--- config.mk ---
export PLATFORM = ihp-sg13g2
export DESIGN_NAME = pipe_skid_stage
export DESIGN_NICKNAME = d
export VERILOG_FILES = /design/src/rtl/pipe_pkg.sv /design/src/rtl/sat_counter.sv /design/src/rtl/pipe_skid_stage.sv
export SDC_FILE = /design/constraint.sdc
export NUM_CORES = 1
export LEC_CHECK = 0
export BUFFER_PORTS_ARGS = -buffer_cell sg13g2_buf_1
export CORE_MARGIN = 20
export CORE_UTILIZATION = 25
export CTS_BUF_LIST = sg13g2_buf_8
export DETAILED_ROUTE_END_ITERATION = 10
export PLACE_DENSITY = 0.48
export SETUP_SLACK_MARGIN = 0.2
export SYNTH_ARGS = -nofsm -noshare
export SYNTH_HDL_FRONTEND = slang
export SYNTH_SLANG_ARGS = --single-unit
--- constraint.sdc ---
create_clock -name clk -period 6.65 [get_ports clk]
set_input_delay 0.665 -clock clk [delete_from_list [all_inputs] [get_ports clk]]
set_output_delay 0.665 -clock clk [all_outputs]
set_load 0.01 [all_outputs]
--- src/rtl/pipe_pkg.sv ---
// Shared types for pipeline stage registers: the stage-state encoding and a
// reference control-field layout that users may pack into CTRL_W.
package pipe_pkg;

   typedef enum logic [1:0] {
      ST_EMPTY = 2'd0,
      ST_ONE   = 2'd1,
      ST_TWO   = 2'd2
   } stage_state_e;

   typedef struct packed {
      logic       reg_write;
      logic       mem_write;
      logic       mem_read;
      logic       branch;
      logic       jump;
      logic [3:0] alu_ctrl;
      logic [6:0] rsvd;
   } stage_ctrl_t;

   localparam int STAGE_CTRL_W = $bits(stage_ctrl_t);

   // Number of held entries implied by a stage state.
   function automatic logic [1:0] occupancy_of(input stage_state_e s);
      case (s)
         ST_ONE:  return 2'd1;
         ST_TWO:  return 2'd2;
         default: return 2'd0;
      endcase
   endfunction

endpackage

--- src/rtl/sat_counter.sv ---
// Saturating up-counter with synchronous clear; clear wins over increment.
module sat_counter #(
   parameter int W = 32
) (
   input  logic         clk,
   input  logic         rst,
   input  logic         clr,
   input  logic         inc,
   output logic [W-1:0] q
);

   logic [W-1:0] cnt_q;
   logic [W-1:0] cnt_d;

   // Next count: clear, else increment unless already at all-ones.
   always_comb begin
      cnt_d = cnt_q;
      if (clr) begin
         cnt_d = '0;
      end else if (inc && !(&cnt_q)) begin
         cnt_d = cnt_q + {{(W-1){1'b0}}, 1'b1};
      end
   end

   // Count register.
   always_ff @(posedge clk or posedge rst) begin
      if (rst) begin
         cnt_q <= '0;
      end else begin
         cnt_q <= cnt_d;
      end
   end

   assign q = cnt_q;

endmodule

--- src/rtl/pipe_skid_stage.sv ---
// Pipeline stage register with valid/ready handshake, optional 2-entry skid
// buffer, synchronous flush and a saturating stall counter.
//
//   state    | meaning
//   ---------+-----------------------------------------------
//   ST_EMPTY | no entry held, out_valid low
//   ST_ONE   | main register holds the head entry
//   ST_TWO   | main and skid both full (only when SKID != 0)
module pipe_skid_stage
   import pipe_pkg::*;
#(
   parameter int DATA_W = 64,
   parameter int CTRL_W = 16,
   parameter int SKID   = 1,
   parameter int CNT_W  = 32
) (
   input  logic              clk,
   input  logic              rst,
   input  logic              flush,
   input  logic              in_valid,
   output logic              in_ready,
   input  logic [DATA_W-1:0] in_data,
   input  logic [CTRL_W-1:0] in_ctrl,
   output logic              out_valid,
   input  logic              out_ready,
   output logic [DATA_W-1:0] out_data,
   output logic [CTRL_W-1:0] out_ctrl,
   output logic [1:0]        occupancy,
   output logic [CNT_W-1:0]  stall_cnt,
   input  logic              stall_clr
);

   stage_state_e      state_q, state_d;
   logic [DATA_W-1:0] main_data_q, main_data_d;
   logic [CTRL_W-1:0] main_ctrl_q, main_ctrl_d;
   logic [DATA_W-1:0] skid_data_q, skid_data_d;
   logic [CTRL_W-1:0] skid_ctrl_q, skid_ctrl_d;
   logic              accept;
   logic              rel;

   // With the skid buffer, in_ready comes from state only so no ready chain
   // forms; without it, a full stage may still accept when the head leaves.
   if (SKID != 0) begin : g_skid_ready
      assign in_ready = (state_q != ST_TWO);
   end else begin : g_single_ready
      assign in_ready = (state_q == ST_EMPTY) || out_ready;
   end

   assign out_valid = (state_q != ST_EMPTY);
   assign out_data  = main_data_q;
   assign out_ctrl  = out_valid ? main_ctrl_q : '0;
   assign occupancy = occupancy_of(state_q);

   assign accept = in_valid && in_ready;
   assign rel    = out_valid && out_ready;

   // Next-state and payload selection; flush overrides everything and only
   // zeroes the ctrl fields, data registers keep their contents.
   always_comb begin
      state_d     = state_q;
      main_data_d = main_data_q;
      main_ctrl_d = main_ctrl_q;
      skid_data_d = skid_data_q;
      skid_ctrl_d = skid_ctrl_q;
      if (flush) begin
         state_d     = ST_EMPTY;
         main_ctrl_d = '0;
         skid_ctrl_d = '0;
      end else begin
         case (state_q)
            ST_EMPTY: begin
               if (accept) begin
                  state_d     = ST_ONE;
                  main_data_d = in_data;
                  main_ctrl_d = in_ctrl;
               end
            end
            ST_ONE: begin
               if (accept && rel) begin
                  main_data_d = in_data;
                  main_ctrl_d = in_ctrl;
               end else if (accept && (SKID != 0)) begin
                  state_d     = ST_TWO;
                  skid_data_d = in_data;
                  skid_ctrl_d = in_ctrl;
               end else if (rel) begin
                  state_d = ST_EMPTY;
               end
            end
            ST_TWO: begin
               if (rel) begin
                  state_d     = ST_ONE;
                  main_data_d = skid_data_q;
                  main_ctrl_d = skid_ctrl_q;
               end
            end
            default: begin
               state_d = ST_EMPTY;
            end
         endcase
      end
   end

   // State and payload registers.
   always_ff @(posedge clk or posedge rst) begin
      if (rst) begin
         state_q     <= ST_EMPTY;
         main_data_q <= '0;
         main_ctrl_q <= '0;
         skid_data_q <= '0;
         skid_ctrl_q <= '0;
      end else begin
         state_q     <= state_d;
         main_data_q <= main_data_d;
         main_ctrl_q <= main_ctrl_d;
         skid_data_q <= skid_data_d;
         skid_ctrl_q <= skid_ctrl_d;
      end
   end

   sat_counter #(
      .W (CNT_W)
   ) u_stall_cnt (
      .clk (clk),
      .rst (rst),
      .clr (stall_clr),
      .inc (out_valid && !out_ready && !flush),
      .q   (stall_cnt)
   );

endmodule

==> impl_metrics.toml <==
[power_and_ir_drop]
clockPowerShare_pct = 28.7
power_density_nw_per_um2 = 162
p_comb_share_pct = 9.4
switchingPower_uw = 534
pwr-share-seq_pct = 61.9
intPower_mw = 2.54
switching_share_pct = 17.4
leakage_nw = 2890
vdd_drop_max_uv = 1650

[clocking]
h-tree-depth = 5
post-cts-setup-buffer-count = 0
cts_root_buffer = "buf_8"
path_clk_slew_ps = 30
cts_sinks = 194
cts_tree = "done"
cts_made_buffers = 49
cts_resized = 0
clock_latency_ps = 320
clk_path_buf_depth = 3
ctsHoldBuffers = 0

[placed_design]
hpwl_mm = 27.4
placed_cells = 955
port_buffers = 201
gp_congestion = 0.514

[status]
violations = "max-fanout violations"
outcome = "complete, but fails checks"

[floorplan]
row_count = 66
ioPinCount = 202
coreArea_um2 = 63600
fp.dieArea_um2 = 87100
die_w_um = 295
floorplan.initialDensity_pct = 25.6
die-height_um = 295
tap_cells = 0

[logic_synthesis]
synth_nets = 812
yosys.area.top_type = "dfrbpq_1"
synth_flop_cell = "dfrbpq_1"
synth_area_leaders = "dfrbpq_1 (58%), mux2_1 (24%), nor2_1 (2.6%)"
syn_area_um2 = 16300
avgSynthCellArea_um2 = 22.4
ys_ff_latch = 194
synth_common_cells = "mux2_1 (212), dfrbpq_1 (194), nor2_1 (58)"
synth.most_common_cell = "mux2_1"
synth.top_cell.area_share_pct = 58.4
synthCells = 726
ys_warn_count = 1
synth-seq-area-share_pct = 58.4
synth_cell_types = 31

[detailed_routing]
dr_wl_metal4_um = 429
route.antenna.remaining_nets = 0
route.detailed.drc = 0
drt-initial-drc-count = 302
wire_per_inst_um = 35.2
via_per_inst = 6.18
drt-metal2-wl_mm = 19.1
vias = 6214
wl_metal3_mm = 15.9
wl_mm = 35.4
drt_pre_antenna_iters = 4

[layout]
fin_nets = 1092
syn2layout_area_growth_pct = 16.9
seqCellArea_um2 = 9500
stdcell_count = 1006
antenna_cells = 0
multi_input_area_um2 = 6160
post_route_cells_drive_above_1_share_pct = 5.27
fill_cells = 4184

[grt]
grt_pass1_wl_mm = 52.2
track_usage_pct = 5.36
grt_pass1_vias = 6962
antenna_found_initial = 0
grt_max_degree = 17
grt_overflow_total = 0

[sta]
rsz0062_at_grt = "no"
final-setup-viol-count = 0
fin_crit_sh_pct = 35.8
finalSetupTns_ps = 0
worst_slew_pin_slew_ps = 548
finalHoldViolCount = 0
max-slew-margin-rel_pct = 78.1
max_freq_mhz = 420
finalClockSkew_ps = 6.99
slew_violations = 0
drv_fanout = 1
fin_crit_ps = 2380

[critical_path]
crit_type = "in2reg"
required_ps = 6850
endpoint_kind = "flip-flop"
cp_max_fo = 8
startpoint_type = "input pin"
arrival_ps = 2580

[min_path]
holdCritPathClass = "reg2reg"

[flow_run]
cap_violations = 0
-- cells in the final DEF, fill, tap and decap left out, drive strengths merged --
master  instances
xor2            4
or4             1
a22oi          16
o21ai          17
nand2b          3
nand4          12
xnor2           5
mux2          212
nor4            5
or3            13
nand3           8
nor3           24
and2           16
nand3b          2
buf           329
or2             1
inv            30
a21o            4
nand2          12
and4            8
dfrbpq        194
and3            1
nor2           59
a21oi          24
nor2b           6
-- power by group through the flow --
stage | combinational (mW) | sequential [mW] | clock [mW]
detailed placement | 0.297 | 1.92 | 0
global placement | 0.295 | 1.92 | 0
floorplan | 0.174 | 1.93 | 0
global route | 0.322 | 1.92 | 0.950
finish | 0.288 | 1.90 | 0.882
CTS | 0.297 | 1.91 | 0.900
-- state kept, by name, indices dropped and copies added, names as in the netlist --
register,count
out_data,64
state_q,2
skid_ctrl_q,16
u_stall_cnt.q,32
main_ctrl_q,16
skid_data_q,64
-- final timing paths --
kind | startpoint | end | slack (ps) | depth (start not counted)
worst min-delay path | skid_ctrl_q[13] | skid_ctrl_q[13] | 300 | 2
min in group asynchronous | rst | skid_data_q[31] | 580 | 2
worst max-delay path | out_ready | out_data[47] | 4270 | 9
worst min register to register | skid_ctrl_q[13] | skid_ctrl_q[13] | 300 | 2
worst max register to register | state_q[1] | out_data[47] | 4560 | 8
max in group asynchronous | rst | main_ctrl_q[9] | 4600 | 8
-- final cells by class --
class	instances	share of cell area (%)
repair buffers	280	10.7
clock inverters	2	0.0573
multi-input cells	453	32.4
clock buffers	49	6.08
flip-flops and latches	194	50.0
inverters	28	0.802
-- through the flow --
step           setup slack, ps  hold slack (ps)  area, um2  power [mW]  util [%]
2_1_floorplan             2490              278      16300        2.10         -
3_3_place_gp              3860              288      17800        2.21      28.1
3_5_place_dp              3780              293      17800        2.21      28.1
4_1_cts                   4140              302      19000        3.10      29.9
5_1_grt                   3990              317      19000        3.19      29.9
6_report                  4270              302      19000        3.07      29.9
-- cells by family (layout without fill, tap and decap cells) --
group           count (synthesis)  in the layout  synth area share (%)
mux                           212            212                  23.7
flops                         194            194                  58.4
simple gates                  171            171                  9.71
buf+inv                        79            359                  3.69
compound gates                 61             61                  3.70
xor+xnor                        9              9                 0.803
-- worst max-delay path, stage by stage --
cell and delay (ps):
buf_1 170, nand2_1 90, a21oi_1 140, a21oi_2 90
nor2_1 390, buf_1 300, buf_1 250, buf_1 260
mux2_1 210
-- layer usage --
metal / vias to the layer above / global-route usage (%) / part of all wire (%)
Metal5: - / 0 / 0
Metal4: 0 / 0 / 1.2
Metal3: 35 / 8.75 / 45
Metal2: 2915 / 13.1 / 54
Metal1: 3264 / - / -
(Power assumes the default switching activity.)
